**src/rtl/ysyx_22040386_lsu_pkg.sv**
```systemverilog
// Shared types and constants for the load/store unit: FSM states, funct3 access
// encodings and the per-size byte-strobe patterns.
package ysyx_22040386_lsu_pkg;

    typedef enum logic [1:0] {
        IDLE = 2'd0,
        REQ  = 2'd1,
        WAIT = 2'd2,
        DONE = 2'd3
    } lsu_state_e;

    localparam logic [2:0] MEMOP_B  = 3'b000;
    localparam logic [2:0] MEMOP_H  = 3'b001;
    localparam logic [2:0] MEMOP_W  = 3'b010;
    localparam logic [2:0] MEMOP_D  = 3'b011;
    localparam logic [2:0] MEMOP_BU = 3'b100;
    localparam logic [2:0] MEMOP_HU = 3'b101;
    localparam logic [2:0] MEMOP_WU = 3'b110;

    localparam logic [7:0] SZ_MASK_B = 8'h01;
    localparam logic [7:0] SZ_MASK_H = 8'h03;
    localparam logic [7:0] SZ_MASK_W = 8'h0F;
    localparam logic [7:0] SZ_MASK_D = 8'hFF;

    // Encoding 3'b111 has no defined size and is handled as a doubleword.
    function automatic logic [7:0] size_mask(input logic [2:0] op);
        case (op)
            MEMOP_B, MEMOP_BU: size_mask = SZ_MASK_B;
            MEMOP_H, MEMOP_HU: size_mask = SZ_MASK_H;
            MEMOP_W, MEMOP_WU: size_mask = SZ_MASK_W;
            default:           size_mask = SZ_MASK_D;
        endcase
    endfunction

endpackage

```
**src/rtl/ysyx_22040386_lsu_if.sv**
```systemverilog
// Data-memory request/response bus between the LSU (master) and memory (slave).
// Handshakes: a request transfers on a cycle where dmem_req_valid && dmem_req_ready,
// and the master holds every request field stable until then; dmem_resp_valid is a
// single-cycle pulse with no ready, carrying load data or a store acknowledge.
interface ysyx_22040386_lsu_if;
    logic        dmem_req_valid;
    logic        dmem_req_ready;
    logic [63:0] dmem_req_addr;
    logic        dmem_req_wen;
    logic [63:0] dmem_req_wdata;
    logic [7:0]  dmem_req_wmask;
    logic        dmem_resp_valid;
    logic [63:0] dmem_resp_data;

    modport master (
        output dmem_req_valid, dmem_req_addr, dmem_req_wen, dmem_req_wdata, dmem_req_wmask,
        input  dmem_req_ready, dmem_resp_valid, dmem_resp_data
    );

    modport slave (
        input  dmem_req_valid, dmem_req_addr, dmem_req_wen, dmem_req_wdata, dmem_req_wmask,
        output dmem_req_ready, dmem_resp_valid, dmem_resp_data
    );
endinterface

```
**src/rtl/ysyx_22040386_lsu_align.sv**
```systemverilog
// Combinational sub-word handling: store-data lane shift, byte strobe, load
// extraction with sign/zero extension, and natural-alignment check.
module ysyx_22040386_lsu_align
    import ysyx_22040386_lsu_pkg::*;
(
    input  logic [2:0]  i_memop,
    input  logic [2:0]  i_addr_lo,
    input  logic [63:0] i_wdata,
    input  logic [63:0] i_resp_data,
    output logic [63:0] o_wdata_sh,
    output logic [7:0]  o_wmask,
    output logic [63:0] o_load_ext,
    output logic        o_misalign
);
    logic [5:0]  w_bit_off;
    logic [63:0] w_sh;

    assign w_bit_off  = {i_addr_lo, 3'b000};
    assign w_sh       = i_resp_data >> w_bit_off;
    assign o_wdata_sh = i_wdata << w_bit_off;
    assign o_wmask    = size_mask(i_memop) << i_addr_lo;

    always_comb begin
        o_load_ext = w_sh;
        o_misalign = 1'b0;
        case (i_memop)
            MEMOP_B:  o_load_ext = {{56{w_sh[7]}}, w_sh[7:0]};
            MEMOP_BU: o_load_ext = {56'd0, w_sh[7:0]};
            MEMOP_H: begin
                o_load_ext = {{48{w_sh[15]}}, w_sh[15:0]};
                o_misalign = i_addr_lo[0];
            end
            MEMOP_HU: begin
                o_load_ext = {48'd0, w_sh[15:0]};
                o_misalign = i_addr_lo[0];
            end
            MEMOP_W: begin
                o_load_ext = {{32{w_sh[31]}}, w_sh[31:0]};
                o_misalign = |i_addr_lo[1:0];
            end
            MEMOP_WU: begin
                o_load_ext = {32'd0, w_sh[31:0]};
                o_misalign = |i_addr_lo[1:0];
            end
            default: begin
                o_load_ext = w_sh;
                o_misalign = |i_addr_lo;
            end
        endcase
    end
endmodule

```
**src/rtl/ysyx_22040386_lsu.sv**
```systemverilog
// Load/store unit after execute: one memory transaction per instruction, with a
// bypass for non-memory results, an alignment trap and an optional response watchdog.
module ysyx_22040386_lsu
    import ysyx_22040386_lsu_pkg::*;
#(
    parameter int TIMEOUT = 0,
    parameter int CNT_W   = 16
) (
    input  logic                       clk,
    input  logic                       rst,
    input  logic                       in_valid,
    output logic                       in_ready,
    input  logic                       MemRead,
    input  logic                       MemWrite,
    input  logic [2:0]                 MemOp,
    input  logic [63:0]                addr,
    input  logic [63:0]                wdata,
    ysyx_22040386_lsu_if.master        dmem,
    output logic                       out_valid,
    input  logic                       out_ready,
    output logic [63:0]                rdata,
    output logic                       misalign,
    output logic                       err,
    output lsu_state_e                 o_state
);
    localparam logic [CNT_W-1:0] TO_LAST = CNT_W'(TIMEOUT - 1);

    lsu_state_e       r_state, w_state_nxt;
    logic             r_is_store, w_is_store_nxt;
    logic [2:0]       r_memop, w_memop_nxt;
    logic [63:0]      r_addr, w_addr_nxt;
    logic [63:0]      r_wdata, w_wdata_nxt;
    logic [63:0]      r_rdata, w_rdata_nxt;
    logic             r_misalign, w_misalign_nxt;
    logic             r_err, w_err_nxt;
    logic [CNT_W-1:0] r_cnt, w_cnt_nxt;

    logic             w_idle, w_in_req, w_store_req;
    logic [2:0]       w_op, w_lo;
    logic [63:0]      w_wdata_sh, w_load_ext;
    logic [7:0]       w_wmask;
    logic             w_misalign;

    assign w_idle      = (r_state == IDLE);
    assign w_in_req    = (r_state == REQ);
    assign w_store_req = w_in_req && r_is_store;

    // In IDLE the aligner checks the incoming instruction; afterwards it works on the latched copy.
    assign w_op = w_idle ? MemOp      : r_memop;
    assign w_lo = w_idle ? addr[2:0]  : r_addr[2:0];

    ysyx_22040386_lsu_align u_align (
        .i_memop     (w_op),
        .i_addr_lo   (w_lo),
        .i_wdata     (r_wdata),
        .i_resp_data (dmem.dmem_resp_data),
        .o_wdata_sh  (w_wdata_sh),
        .o_wmask     (w_wmask),
        .o_load_ext  (w_load_ext),
        .o_misalign  (w_misalign)
    );

    always_ff @(posedge clk) begin
        if (rst) begin
            r_state    <= IDLE;
            r_is_store <= 1'b0;
            r_memop    <= 3'd0;
            r_addr     <= 64'd0;
            r_wdata    <= 64'd0;
            r_rdata    <= 64'd0;
            r_misalign <= 1'b0;
            r_err      <= 1'b0;
            r_cnt      <= '0;
        end else begin
            r_state    <= w_state_nxt;
            r_is_store <= w_is_store_nxt;
            r_memop    <= w_memop_nxt;
            r_addr     <= w_addr_nxt;
            r_wdata    <= w_wdata_nxt;
            r_rdata    <= w_rdata_nxt;
            r_misalign <= w_misalign_nxt;
            r_err      <= w_err_nxt;
            r_cnt      <= w_cnt_nxt;
        end
    end

    always_comb begin
        w_state_nxt    = r_state;
        w_is_store_nxt = r_is_store;
        w_memop_nxt    = r_memop;
        w_addr_nxt     = r_addr;
        w_wdata_nxt    = r_wdata;
        w_rdata_nxt    = r_rdata;
        w_misalign_nxt = r_misalign;
        w_err_nxt      = r_err;
        w_cnt_nxt      = r_cnt;
        case (r_state)
            IDLE: begin
                if (in_valid) begin
                    w_is_store_nxt = MemWrite;
                    w_memop_nxt    = MemOp;
                    w_addr_nxt     = addr;
                    w_wdata_nxt    = wdata;
                    if (!MemRead && !MemWrite) begin
                        w_rdata_nxt = addr;
                        w_state_nxt = DONE;
                    end else if (w_misalign) begin
                        w_misalign_nxt = 1'b1;
                        w_rdata_nxt    = 64'd0;
                        w_state_nxt    = DONE;
                    end else begin
                        w_state_nxt = REQ;
                    end
                end
            end
            REQ: begin
                if (dmem.dmem_req_ready) begin
                    w_cnt_nxt   = '0;
                    w_state_nxt = WAIT;
                end
            end
            WAIT: begin
                // A response arriving on the timeout cycle takes priority over the abort.
                if (dmem.dmem_resp_valid) begin
                    w_rdata_nxt = r_is_store ? 64'd0 : w_load_ext;
                    w_state_nxt = DONE;
                end else if (TIMEOUT != 0 && r_cnt == TO_LAST) begin
                    w_err_nxt   = 1'b1;
                    w_rdata_nxt = 64'd0;
                    w_state_nxt = DONE;
                end else begin
                    w_cnt_nxt = r_cnt + 1'b1;
                end
            end
            DONE: begin
                if (out_ready) begin
                    w_rdata_nxt    = 64'd0;
                    w_misalign_nxt = 1'b0;
                    w_err_nxt      = 1'b0;
                    w_state_nxt    = IDLE;
                end
            end
            default: w_state_nxt = IDLE;
        endcase
    end

    assign in_ready            = w_idle;
    assign out_valid           = (r_state == DONE);
    assign rdata               = r_rdata;
    assign misalign            = r_misalign;
    assign err                 = r_err;
    assign o_state             = r_state;
    assign dmem.dmem_req_valid = w_in_req;
    assign dmem.dmem_req_addr  = w_in_req ? {r_addr[63:3], 3'b000} : 64'd0;
    assign dmem.dmem_req_wen   = w_store_req;
    assign dmem.dmem_req_wdata = w_store_req ? w_wdata_sh : 64'd0;
    assign dmem.dmem_req_wmask = w_store_req ? w_wmask : 8'd0;
endmodule

```
**src/flat_wrapper.sv**
```systemverilog
// flat-port wrapper written by rule: the top's interface ports become plain ports
module ysyx_22040386_lsu_flat import ysyx_22040386_lsu_pkg::*;
#(
    parameter int TIMEOUT = 0,
    parameter int CNT_W   = 16
)
  (clk, rst, in_valid, in_ready, MemRead, MemWrite, MemOp, addr, wdata, out_valid, out_ready, rdata, misalign, err, o_state, dmem_dmem_req_valid, dmem_dmem_req_addr, dmem_dmem_req_wen, dmem_dmem_req_wdata, dmem_dmem_req_wmask, dmem_dmem_req_ready, dmem_dmem_resp_valid, dmem_dmem_resp_data);
  ysyx_22040386_lsu_if dmem_i ();
  input  logic clk;
  input  logic rst;
  input  logic in_valid;
  output logic in_ready;
  input  logic MemRead;
  input  logic MemWrite;
  input  logic [2:0] MemOp;
  input  logic [63:0] addr;
  input  logic [63:0] wdata;
  output logic out_valid;
  input  logic out_ready;
  output logic [63:0] rdata;
  output logic misalign;
  output logic err;
  output lsu_state_e o_state;
  output wire logic [$bits(dmem_i.dmem_req_valid)-1:0] dmem_dmem_req_valid;
  output wire logic [$bits(dmem_i.dmem_req_addr)-1:0] dmem_dmem_req_addr;
  output wire logic [$bits(dmem_i.dmem_req_wen)-1:0] dmem_dmem_req_wen;
  output wire logic [$bits(dmem_i.dmem_req_wdata)-1:0] dmem_dmem_req_wdata;
  output wire logic [$bits(dmem_i.dmem_req_wmask)-1:0] dmem_dmem_req_wmask;
  input wire logic [$bits(dmem_i.dmem_req_ready)-1:0] dmem_dmem_req_ready;
  input wire logic [$bits(dmem_i.dmem_resp_valid)-1:0] dmem_dmem_resp_valid;
  input wire logic [$bits(dmem_i.dmem_resp_data)-1:0] dmem_dmem_resp_data;
  assign dmem_dmem_req_valid = dmem_i.dmem_req_valid;
  assign dmem_dmem_req_addr = dmem_i.dmem_req_addr;
  assign dmem_dmem_req_wen = dmem_i.dmem_req_wen;
  assign dmem_dmem_req_wdata = dmem_i.dmem_req_wdata;
  assign dmem_dmem_req_wmask = dmem_i.dmem_req_wmask;
  assign dmem_i.dmem_req_ready = dmem_dmem_req_ready;
  assign dmem_i.dmem_resp_valid = dmem_dmem_resp_valid;
  assign dmem_i.dmem_resp_data = dmem_dmem_resp_data;
  ysyx_22040386_lsu #(.TIMEOUT(TIMEOUT), .CNT_W(CNT_W)) u_core (.clk(clk), .rst(rst), .in_valid(in_valid), .in_ready(in_ready), .MemRead(MemRead), .MemWrite(MemWrite), .MemOp(MemOp), .addr(addr), .wdata(wdata), .dmem(dmem_i), .out_valid(out_valid), .out_ready(out_ready), .rdata(rdata), .misalign(misalign), .err(err), .o_state(o_state));
endmodule
```
**config.mk**
```make
export PLATFORM = ihp-sg13g2
export DESIGN_NAME = ysyx_22040386_lsu_flat
export DESIGN_NICKNAME = d
export VERILOG_FILES = /design/src/rtl/ysyx_22040386_lsu_pkg.sv /design/src/rtl/ysyx_22040386_lsu_if.sv /design/src/rtl/ysyx_22040386_lsu_align.sv /design/src/rtl/ysyx_22040386_lsu.sv /design/src/flat_wrapper.sv
export SDC_FILE = /design/constraint.sdc
export NUM_CORES = 1
export LEC_CHECK = 0
export ABC_AREA = 0
export BUFFER_PORTS_ARGS = -buffer_cell sg13g2_buf_2
export CORE_MARGIN = 20
export CORE_UTILIZATION = 43
export DETAILED_ROUTE_END_ITERATION = 8
export GPL_ROUTABILITY_DRIVEN = 0
export PLACE_DENSITY = 0.66
export SLEW_MARGIN = 20
export SYNTH_ARGS = -nofsm -noshare
export SYNTH_HDL_FRONTEND = slang
export SYNTH_SLANG_ARGS = --single-unit
```
**constraint.sdc**
```tcl
create_clock -name clk -period 2.3 [get_ports clk]
set_input_delay 0.115 -clock clk [delete_from_list [all_inputs] [get_ports clk]]
set_output_delay 0.115 -clock clk [all_outputs]
set_load 0.01 [all_outputs]
```
* Word level (Yosys, flattened, before mapping)
Index checks and enable logic that the tools add are counted.
Word-level totals: output and inout bits 208, register bits after elaboration 199, latch bits 0, bits of input ports 203, logic and storage cells 69, RAM bits 0, bits in read-only memories 0, memories 0
Operators by class: muxes and demuxes 27, bitwise logic cells 0, divide/modulo/power cells 0, eq/ne operators 15, $add $sub $neg 0, magnitude comparators 0, $mul 0, shift-type cells 3, reductions and logical operators 17
Operators with widths (number):
- 64-bit two-way mux | 8
- 64-bit one-hot mux with 6 select lines | 1
- 64-bit one-hot mux with 3 select lines | 1
- 64-bit by 6-bit << shifter with 64-bit output | 1
- 64-bit by 6-bit >> shifter with 64-bit output | 1
- 8-bit one-hot mux with 3 select lines | 1
- 2-bit two-way mux | 6
- 2-bit inequality test, second input constant | 5
- 5-bit AND reduction | 2
- 3-bit == test, second input constant | 3
- 8-bit two-way mux | 1
- 2-bit one-hot mux with 4 select lines | 1
- 2-bit OR reduction | 4
- 8-bit by 3-bit << shifter with 8-bit output | 1
- 3-bit two-way mux | 2
- 2-bit == test, second input constant | 2
- 1-bit two-way mux | 4
- 4-bit AND reduction | 1
- 3-bit by 1-bit == test with 1-bit output, second input constant | 1
- 3-bit by 2-bit == test with 1-bit output, second input constant | 1
- 3-bit logical NOT | 1
- 3-bit inequality test, second input constant | 1
- 1-bit one-hot mux with 3 select lines | 1
- 3-bit nonzero test | 1
- other kinds (9) | 11

* Longest topological paths before layout
Gate-level depths: netlist of the first run.
word-level depth 9, depth in mapped cells 13, depth with buffers taken out 7

* Cells and area by module
Synthesis of the first run repeated with hierarchy kept, for this count alone.
Unflattened totals: cells, all modules 1754, area, all modules 25871.2 um^2
By module, submodules not included:
- ysyx_22040386_lsu | area an instance 19106.8 um^2, sequential area each 9748.8 um^2, times used 1, cells an instance 1190
- ysyx_22040386_lsu_align | area an instance 6764.4 um^2, sequential area each 0.0 um^2, times used 1, cells an instance 564

* Worst setup path before layout of the first run
OpenSTA, ideal clock, no wires.
path kind flip-flop to flip-flop, start register u_core.r_state[1] (netlist: u_core.o_state[1]), end register u_core.r_rdata[33] (netlist: u_core.rdata[33]), setup slack 0.647 ns, arrival time 1.519 ns, stages on the path, launching flop included 14, library setup time 0.134 ns, required time 2.166 ns, path buffers 6, period minus slack after synthesis 1.653 ns, cell sequence dfrbpq_1 > or2_1 > buf_8 > inv_8 > buf_16 > mux2_2 > buf_8 > buf_16 > a221oi_1 > a221oi_1 > buf_4 > buf_8 > a221oi_1 > a221oi_1
On the way: cells in the longest elaborated chain, start to end 7, elaborated cells on any way between the ends 28, classes of those cells eq/ne: 11; shift: 1; mux: 7; reduce/logical: 9
Ends and longest elaborated chain:
- start, declared | RTL line ysyx_22040386_lsu.sv:28 | lsu_state_e r_state, w_state_nxt;
- start signal, assigned | RTL line ysyx_22040386_lsu.sv:75 | r_state <= w_state_nxt;
- 2-bit logical NOT | RTL line ysyx_22040386_lsu.sv:44, ysyx_22040386_lsu.sv:97
- 3-bit two-way mux, on equally long branches | RTL line ysyx_22040386_lsu.sv:50, ysyx_22040386_lsu.sv:49
- 64-bit by 6-bit >> shifter with 64-bit output, or another cell as far along | RTL line ysyx_22040386_lsu_align.sv:19 | assign w_sh = i_resp_data >> w_bit_off;
- 64-bit one-hot mux with 6 select lines or 2-bit OR reduction (tied branches)
- 64-bit two-way mux or 1-bit one-hot mux with 3 select lines (tied branches) | RTL line ysyx_22040386_lsu.sv:125, ysyx_22040386_lsu_align.sv:26
- 64-bit two-way mux or 3-bit inequality test (tied branches)
- 64-bit one-hot mux with 3 select lines or 5-bit AND reduction (tied branches)
- end signal, assigned | RTL line ysyx_22040386_lsu.sv:80 | r_rdata <= w_rdata_nxt;
- end, declared | RTL line ysyx_22040386_lsu.sv:33 | logic [63:0] r_rdata, w_rdata_nxt;
Parallel ways exist; a longest one is shown, timed or not. The select of a mux whose other input is x is not followed. A chain may end at the register's enable or synchronous reset.

* Worst setup path in the final report of the first run
start register u_core.r_state[1] (netlist: u_core.o_state[1]), end output dmem_dmem_req_wdata[42]
On the way: cells in the longest elaborated chain, start to end 4, elaborated cells on any way between the ends 6, classes of those cells eq/ne: 1; shift: 1; mux: 2; reduce/logical: 2
Ends and longest elaborated chain:
- 2-bit logical NOT | RTL line ysyx_22040386_lsu.sv:44 | assign w_idle = (r_state == IDLE);
- 3-bit two-way mux | RTL line ysyx_22040386_lsu.sv:50 | assign w_lo = w_idle ? addr[2:0] : r_addr[2:0];
- 64-bit by 6-bit << shifter with 64-bit output | RTL line ysyx_22040386_lsu_align.sv:20 | assign o_wdata_sh = i_wdata << w_bit_off;
- 64-bit two-way mux * | RTL line ysyx_22040386_lsu.sv:156 | assign dmem.dmem_req_wdata = w_store_req ? w_wdata_sh : 64'd0;
- end, declared | RTL line flat_wrapper.sv:27 | output wire logic [$bits(dmem_i.dmem_req_wdata)-1:0] dmem_dmem_req_wdata;
Mark *: on every way between the ends. The rest lies on a longest branch, timed or not.

==> metrics.txt, run 1 <==
Unique masters post-synth=33; CTS tree=done; slew margin rel.=74.35%; Initial DRC Count=1368; final hold vios=0; initial antenna violation count=0; max frequency=462.3 MHz; first-pass GRT wire length=125100 µm; critical path arrival=2.05 ns; Final Worst Setup Slack=0.1371 ns; sequential share of the synthesized area=36.67%; total track usage=13.18%; CP Launch Type=flop; Seq cells post-synth=199; Die Width=288.7 µm; DIE AREA=83320 µm²; DIE HEIGHT=288.7 µm; clk_skew=0.008640 ns; Mapped Cells=1833; port buffer count=406; WS Path Type=flop to output pin; Final Cycle Share=94.04%; maximum vdd drop=0.009180 V; max-fanout violation count=1; CP Max Fanout=8; via density per instance=6.157; Final Util=57.76%; synthesis warning total=1; Fin Setup TNS=0 ns; Slew @ Worst Pin=0.6432 ns; RSZ-0062 raised after global routing=no; # rows=65; clock sinks=199; failing checks=max-fanout violations; Clk Latency, worst-skew pair=0.38 ns; clock slew at reported path FFs=0.03 ns; final setup fails=0; dpl ws=0.2368 ns; DRC viols=0; area of the mapped netlist=26590 µm²; Leak=1829 nW; antenna-violating nets left=0; clock buffer depth=3; Power Dens Cells=328.1 nW/µm²; WL final=86750 µm; total gr overflow=0; Core Footprint=60970 µm²; max-slew violations=0; Setup crit end kind=output pin; Pre-Repair DR Iteration Count=7; largest net degree at the start of global routing=17; vias in the first global route=16040; MaxCap Viol Count=0; TAP cells=0; Req. time, crit path=2.18 ns; commonest non-fill, non-tap cell in the layout=nand2_1; Area growth, synth to finish=32.47%; CTS buffer count=49; Initial Util=43.60%; HP Class=input port to flop; vias post-DR=16360; n_diodes=0; WL/cell=32.65 µm; Root Driver=buf_8; IO Count=411; share of layout cells above drive strength 1=18.74%; H-tree levels=5; Mean Syn Cell Area=14.50 µm²; status=finished, violations left; fin crit period=2.163 ns; most frequent cells in the layout=nand2_1 (436), buf_2 (431), buf_1 (230); final HPWL from detailed placement=71380 µm; post-layout net count=2855
-- stage by stage --
step	hold WS, ns	instances	instance area, µm²	power, mW
3_5_place_dp	0.2831	2465	31430	8.161
2_1_floorplan	0.2014	2034	28050	7.356
5_1_grt	0.02193	2657	35220	12.00
3_3_place_gp	0.2848	2465	31430	8.112
6_report	0.04369	2657	35220	11.56
4_1_cts	0.01327	2655	35190	11.54
-- cell usage after synthesis --
master / n / share of area [%]
buf_8: 7 / 0.62
and2_1: 111 / 3.8
nor3_1: 8 / 0.27
buf_16: 7 / 1.2
nor2b_1: 19 / 0.65
a221oi_1: 120 / 6.6
nand3b_1: 1 / 0.048
or4_1: 1 / 0.055
buf_2: 65 / 2.2
nand2b_1: 51 / 1.7
nand2_1: 436 / 12
nand3_1: 5 / 0.17
and3_1: 1 / 0.048
inv_1: 60 / 1.2
nor4_1: 2 / 0.082
a22oi_1: 33 / 1.3
mux2_2: 2 / 0.15
or3_1: 2 / 0.096
tielo: 1 / 0.027
nor4_2: 2 / 0.16
nand4_1: 8 / 0.33
buf_4: 14 / 0.76
dfrbpq_1: 199 / 37
mux4_1: 38 / 5.4
mux2_1: 106 / 7.2
o21ai_1: 85 / 2.9
inv_8: 1 / 0.068
buf_1: 144 / 3.9
a21oi_1: 219 / 7.5
nor2_1: 53 / 1.4
or2_1: 9 / 0.31
a21o_1: 22 / 1.1
tiehi: 1 / 0.027
-- path summary, 6_finish.rpt --
kind / startpoint / to / slack [ns] / depth (start not counted)
worst min register to register: u_core.r_addr[17] / u_core.r_addr[17] / 0.30 / 2
worst max-delay path: u_core.o_state[1] / dmem_dmem_req_wdata[42] / 0.14 / 11
worst max register to register: u_core.o_state[1] / u_core.rdata[8] / 0.17 / 11
worst min-delay path: dmem_dmem_resp_valid / u_core.o_state[0] / 0.04 / 4
-- state kept, by name, indices dropped and copies added, names as in the netlist --
name	count
u_core.r_memop	3
u_core.r_addr	64
u_core.misalign	1
u_core.r_wdata	64
u_core.o_state	2
u_core.rdata	64
u_core.r_is_store	1
-- logic make-up after synthesis --
logic type / share of synthesized area [%]
AND/OR/NAND/NOR: 21.10
AO/OA/AOI/OAI: 19.32
buffers and inverters: 10.03
flip-flops: 36.67
multiplexers: 12.83
other: 0.05460
-- layout make-up --
type / instances / area [µm²]
clock buffer: 49 / 1504
clock inverter: 7 / 38.10
fill: 3361 / 25750
inverter: 61 / 344.7
multi-input combinational: 1334 / 14170
sequential: 199 / 9749
tie: 203 / 1473
timing repair buffer: 804 / 7943
-- per-layer routing --
| layer | part of all wire, % | vias to the layer above | wire length, µm | track usage (%) |
|---|---|---|---|---|
| Metal1 | - | 7946 | - | - |
| Metal2 | 51 | 7618 | 44070 | 33.87 |
| Metal3 | 42 | 792 | 36150 | 19.62 |
| Metal4 | 7.5 | 3 | 6507 | 0.8563 |
| Metal5 | 0.022 | - | 19 | 0 |
-- power by group --
part           switching (mW)  total [mW]  internal [mW]
sequential              0.148        5.23           5.08
clock                    1.14        3.22           2.08
combinational            1.72        3.11           1.38
total                    3.01        11.6           8.54
-- critical path: stages (launching register included) --
cell      delay (ns)
dfrbpq_1        0.21
or2_2           0.19
inv_8           0.05
buf_1           0.12
mux2_1          0.23
buf_2           0.15
buf_1           0.13
buf_1           0.16
nor2_1          0.08
a22oi_1         0.07
nor2_1          0.16
buf_2           0.13
-- repair_timing --
action	in CTS	in global routing
hold buffers	134	0
setup endpoints to repair	21	28
gates resized for setup	10	10
hold endpoints to repair	142	0
setup buffers	0	2
Power figures use the tool's default switching activity.
==> inputs of run 2 (changes only) <==
==> constraint.sdc (replaced) <==
create_clock -name clk -period 2.3 [get_ports clk]
set_input_delay 0.115 -clock clk [delete_from_list [all_inputs] [get_ports clk]]
set_output_delay 0.115 -clock clk [all_outputs]
set_load 0.005 [all_outputs]
==> run 2 against run 1 <==
The run still ends with max-fanout violations unresolved. Sequential share of layout area is essentially flat. Global-route usage increased by 0.10 points. Final area about the same. Critical path type unchanged. Highest routed layer unchanged. First-iteration DRC count down 14%. Largest cell class unchanged.
==> metrics.txt, run 2 (synthesized netlist as in run 1, its figures left out) <==
status=finished, violations left; failing checks=max-fanout violations; most frequent cells in the layout=buf_2 (439), nand2_1 (436), buf_1 (220); commonest non-fill, non-tap cell in the layout=buf_2; first-pass GRT wire length=126000 µm; routed wl Metal3=36270 µm; Final Cycle Share=96.46%; final hold vios=0; total track usage=13.29%; CP Launch Type=flop; crit-path most repeated cell=buf_2; Clk pwr share=28.0%; final cell count without fillers=2654; final setup fails=0; MaxCap Viol Count=0; H-tree levels=5; clock slew at reported path FFs=0.03 ns; Die Width=288.7 µm; Leak=1826 nW; # rows=65; port buffer count=406; Initial DRC Count=1173; clk_skew=0.01727 ns; logic gate share of total power=26.7%; dpl ws=0.2112 ns; clock buffer depth=3; CP max stage cell=mux2_2; critical path arrival=2.10 ns; Final Util=57.72%; Int Power=8.541 mW; Sequential Power Share=45.3%; placed inst area=31360 µm²; clock sinks=199; max-slew violations=0; final HPWL from detailed placement=71340 µm; worst hold slack=0.04448 ns; vias in the first global route=16160; Area growth, synth to finish=32.38%; largest net degree at the start of global routing=17; post-layout net count=2852; cells along the critical path=or2_2, inv_8, buf_2, mux2_2, buf_2, buf_2, buf_2, mux4_1, nand2_1, o21ai_1, and2_1, buf_2; DIE AREA=83320 µm²; Highest Signal Layer=Metal5; r2r worst-path depth=11; share of layout cells above drive strength 1=19.03%; Placed Instances=2458; Core Footprint=60970 µm²; Clk Latency, worst-skew pair=0.39 ns; via density per instance=6.191; CTS tree=done; fin crit period=2.219 ns; Routed Metal2 length=43780 µm; WS Path Type=flop to output pin; Fin Setup TNS=0 ns; CTS buffer count=49; vias post-DR=16430; IO Count=411; max-fanout violation count=1; Pre-Repair DR Iteration Count=5; DR WL Metal4=6738 µm; post-route cell area=35190 µm²; HP Class=input port to flop; Root Driver=buf_8; Power Dens Cells=327.7 nW/µm²; TAP cells=0; initial antenna violation count=0; WL final=87040 µm; Slew @ Worst Pin=0.4565 ns; Final Worst Setup Slack=0.08131 ns; DIE HEIGHT=288.7 µm; Sw Share=25.93%; max frequency=450.7 MHz; Initial Util=43.60%; Final Total Pwr=11.53 mW; antenna-violating nets left=0; Setup crit end kind=output pin; max incr delay on CP=0.25 ns; maximum vdd drop=0.01325 V; CP Max Fanout=8; total gr overflow=0; Net Sw Power=2.991 mW; n_diodes=0; slew margin rel.=81.80%; DRC viols=0; Req. time, crit path=2.18 ns; Worst R2R Setup Slack=0.18 ns; worst hold path stage count=3; WL/cell=32.80 µm
[run 2: worst paths after layout]
path                                                 to               from
worst max-delay path            dmem_dmem_req_wdata[51]  u_core.o_state[1]
worst min-delay path                  u_core.o_state[1]            MemRead
worst max register to register         u_core.rdata[40]  u_core.o_state[1]
worst min register to register        u_core.r_addr[38]  u_core.r_addr[38]
[run 2: power groups by stage]
stage          sequential [mW]  clock [mW]  combinational, mW
2_1_floorplan             5.20           0               2.13
3_3_place_gp              5.27           0               2.81
3_5_place_dp              5.27           0               2.85
4_1_cts                   5.23        3.26               3.01
5_1_grt                   5.25        3.41               3.31
6_report                  5.23        3.23               3.08
[run 2: repair_timing]
item                                    4_1_cts  5_1_grt
hold buffers                                135        0
pin swaps                                     0        0
endpoints found under the setup margin       34       41
gates resized for setup                      11       11
hold endpoints to repair                    147        0
setup buffers                                 0        5
[run 2: worst max-delay path, delay by kind of cell, from the launching register on]
kind                   cells  cell delay, ns
AO/OA/AOI/OAI              1            0.08
buffers and inverters      6            0.69
flip-flops                 1            0.20
multiplexers               2            0.38
AND/OR/NAND/NOR            3            0.39
[run 2: layer usage]
metal   global-route usage, %  vias up
Metal2                  33.90     7674
Metal4                  1.082       14
Metal1                      -     7926
Metal3                  19.67      816
Metal5                 0.1143        -
[run 2: area by class of cell]
cell class | instances | area [µm²]
fill | 3374 | 25780
multi-input combinational | 1334 | 14170
sequential | 199 | 9749
tie | 203 | 1473
inverter | 61 | 344.7
timing repair buffer | 801 | 7913
clock inverter | 7 | 38.10
clock buffer | 49 | 1504
==> inputs of run 3 (changes only) <==
--- a/config.mk
+++ b/config.mk
@@ -11,8 +11,9 @@
 export CORE_UTILIZATION = 43
 export DETAILED_ROUTE_END_ITERATION = 8
 export GPL_ROUTABILITY_DRIVEN = 0
-export PLACE_DENSITY = 0.66
+export PLACE_DENSITY = 0.67
 export SLEW_MARGIN = 20
 export SYNTH_ARGS = -nofsm -noshare
 export SYNTH_HDL_FRONTEND = slang
+export SYNTH_HIERARCHICAL = 1
 export SYNTH_SLANG_ARGS = --single-unit
==> run 3 against run 2 <==
The run still ends with max-fanout violations unresolved. Critical path depth is the same. Total power shrank 1.9%. Highest routed layer unchanged. Via count shrank 4.9%. Largest power group unchanged. First-iteration DRC count grew 10%.
==> metrics.txt, run 3 <==
XOR/XNOR share of the synthesized area=0%; DIE AREA=81400 µm²; WL final=81090 µm; Setup crit end kind=output pin; share of layout cells above drive strength 1=20.22%; clock slew at reported path FFs=0.03 ns; status=finished, violations left; max frequency=456.0 MHz; most frequent cells in the layout=buf_2 (441), nand2_1 (368), dfrbpq_1 (199), tiehi (199), buf_1 (196); Pre-Repair DR Iteration Count=5; via density per instance=5.930; CTS buffer count=49; Post-synth top flop=dfrbpq_1; largest family of logic cells by synthesized area=simple AND/OR/NAND/NOR gates; MaxCap Viol Count=0; worst setup path endpoint=dmem_dmem_req_wdata[53]; synthesis warning total=5; commonest non-fill, non-tap cell in the layout=buf_2; initial antenna violation count=0; Area growth, synth to finish=35.76%; Initial DRC Count=1290; first-pass GRT wire length=115200 µm; CP max stage cell=mux2_2; Area contributors post-synth=dfrbpq_1 (38%), mux2_1 (12%), nand2_1 (10%); worst hold slack=0.05355 ns; Slew @ Worst Pin=0.3458 ns; clock sinks=199; post-layout net count=2834; Req. time, crit path=2.18 ns; largest net degree at the start of global routing=17; post-route cell area=35130 µm²; reg-to-reg critical path endpoint=u_core/rdata[16]; Crit path depth=12; Leak=1741 nW; DIE HEIGHT=285.3 µm; Fin Setup TNS=0 ns; final HPWL from detailed placement=66970 µm; IO Count=411; maximum vdd drop=0.01168 V; WL/cell=30.76 µm; most frequent cell after synthesis=nand2_1; placed inst area=31130 µm²; Unique masters post-synth=32; CTS tree=done; Mean Syn Cell Area=14.75 µm²; clock buffer depth=3; H-tree levels=5; Seq cells post-synth=199; Yosys top cell area share=37.68%; most frequent cells after synthesis=nand2_1 (368), dfrbpq_1 (199), and2_1 (177); CP top delay family=buffers and inverters; crit path buf inv count=5; WS Path Type=flop to output pin; area of the mapped netlist=25880 µm²; TAP cells=0; vias in the first global route=15220; failing checks=max-fanout violations; final setup fails=0; sequential share of the synthesized area=37.68%; total gr overflow=0; Mapped Cells=1754; cells along the critical path=nor2_2, mux2_2, buf_8, buf_4, buf_4, buf_4, mux2_1, and2_1, a21o_1, mux2_1, and2_1, buf_2; Crit. Startpoint=u_core/o_state[0]; post-synthesis mux area share=15.77%; Die Width=285.3 µm; clk_skew=0.01246 ns; n_diodes=0; Simple-Gate Fraction of Synth Area=25.46%; final hold vios=0; # rows=64; DRC viols=0; crit-path most repeated cell=buf_4; fin crit period=2.193 ns; max-fanout violation count=1; compound-cell area share of the yosys netlist=13.57%; antenna-violating nets left=0; Power Dens Cells=322.2 nW/µm²; CP Max Fanout=8; largest area contributor in the synthesized netlist=dfrbpq_1; CP Launch Type=flop; Worst R2R Setup Slack=0.14 ns; port buffer count=406; RR Startpoint=u_core/o_state[0]; max-slew violations=0; total track usage=12.56%; slew margin rel.=86.21%; Final Cycle Share=95.34%; r2r worst-path depth=14; Core Footprint=59220 µm²; HP Class=input port to flop; critical path arrival=2.08 ns; max incr delay on CP=0.21 ns; Placed Instances=2440; Initial Util=43.69%; final cell count without fillers=2636; vias post-DR=15630; Root Driver=buf_8; Final Total Pwr=11.32 mW; Clk Latency, worst-skew pair=0.39 ns
[run 3: cell types whose count changed in the layout (fill, tap and decap cells not counted), moves of 12 or more]
cell      delta
nor2b_1    +115
a221oi_1   -112
a22oi_1     +72
nand2_1     -68
and2_1      +66
mux2_1      +56
a21oi_1     -54
inv_1       -49
nor2_1      +42
nand2b_1    -41
buf_1       -24
a21o_1      -17
o21ai_1     -13
buf_4       +12
[run 3: through the flow]
step | utilization (%) | worst slack (ns)
2_1_floorplan | - | 0.2704
3_3_place_gp | 52.56 | 0.1329
3_5_place_dp | 52.56 | 0.1126
4_1_cts | 59.04 | 0.009056
5_1_grt | 59.32 | -0.003949
6_report | 59.32 | 0.1072
[run 3: cell families after synthesis]
| family | count (synthesis) |
|---|---|
| flip-flops | 199 |
| AND/OR/NAND/NOR | 815 |
| multiplexers | 193 |
| buffers and inverters | 186 |
| other | 2 |
| AO/OA/AOI/OAI | 359 |
[run 3: worst min-delay path by stage]
stage                         from           endpoint  slack, ns  cells after the start
2_1_floorplan              addr[0]   u_core/r_addr[0]       0.22                      2
3_3_place_gp     u_core/r_addr[32]  u_core/r_addr[32]       0.29                      2
3_5_place_dp     u_core/r_addr[40]  u_core/r_addr[40]       0.29                      2
4_1_cts        dmem_dmem_req_ready  u_core/o_state[0]       0.03                      3
5_1_grt        dmem_dmem_req_ready  u_core/o_state[0]       0.03                      3
6_report       dmem_dmem_req_ready  u_core/o_state[0]       0.05                      3
[run 3: per-layer routing]
layer	vias to the layer above	global-route usage [%]	wire length, µm
Metal1	7653	-	-
Metal2	7241	32.18	41480
Metal3	727	18.64	33940
Metal4	10	0.9678	5621
Metal5	-	0	43
[run 3: worst register-to-register path, stage by stage, from the launching register on]
cell and delay (ns):
dfrbpq_1 0.18, nor2_2 0.10, mux2_2 0.27, buf_1 0.12
mux2_1 0.16, mux4_1 0.23, and2_1 0.09, buf_1 0.11
a21oi_2 0.14, buf_1 0.17, o21ai_1 0.11, nor2b_1 0.11
a22oi_1 0.09, nor2_1 0.05, mux2_1 0.12
[run 3: timing repair]
| action | 4_1_cts | 5_1_grt |
|---|---|---|
| pin swaps | 0 | 1 |
| endpoints found under the hold margin | 144 | 0 |
| setup buffers | 0 | 4 |
| setup endpoints to repair | 46 | 50 |
| resized for setup | 32 | 29 |
| hold buffers | 136 | 0 |
[run 3: area by class of cell]
type	count	area [µm²]
Fill cell	3231	24090
Multi-Input combinational cell	1367	14210
Sequential cell	199	9749
Tie cell	203	1473
Timing Repair Buffer	797	8065
Clock buffer	49	1504
Inverter	14	85.28
Clock inverter	7	38.10
[run 3: report_power, final]
part           internal, mW  switching [mW]
clock                  2.08            1.12
sequential             5.00           0.119
combinational          1.47            1.53
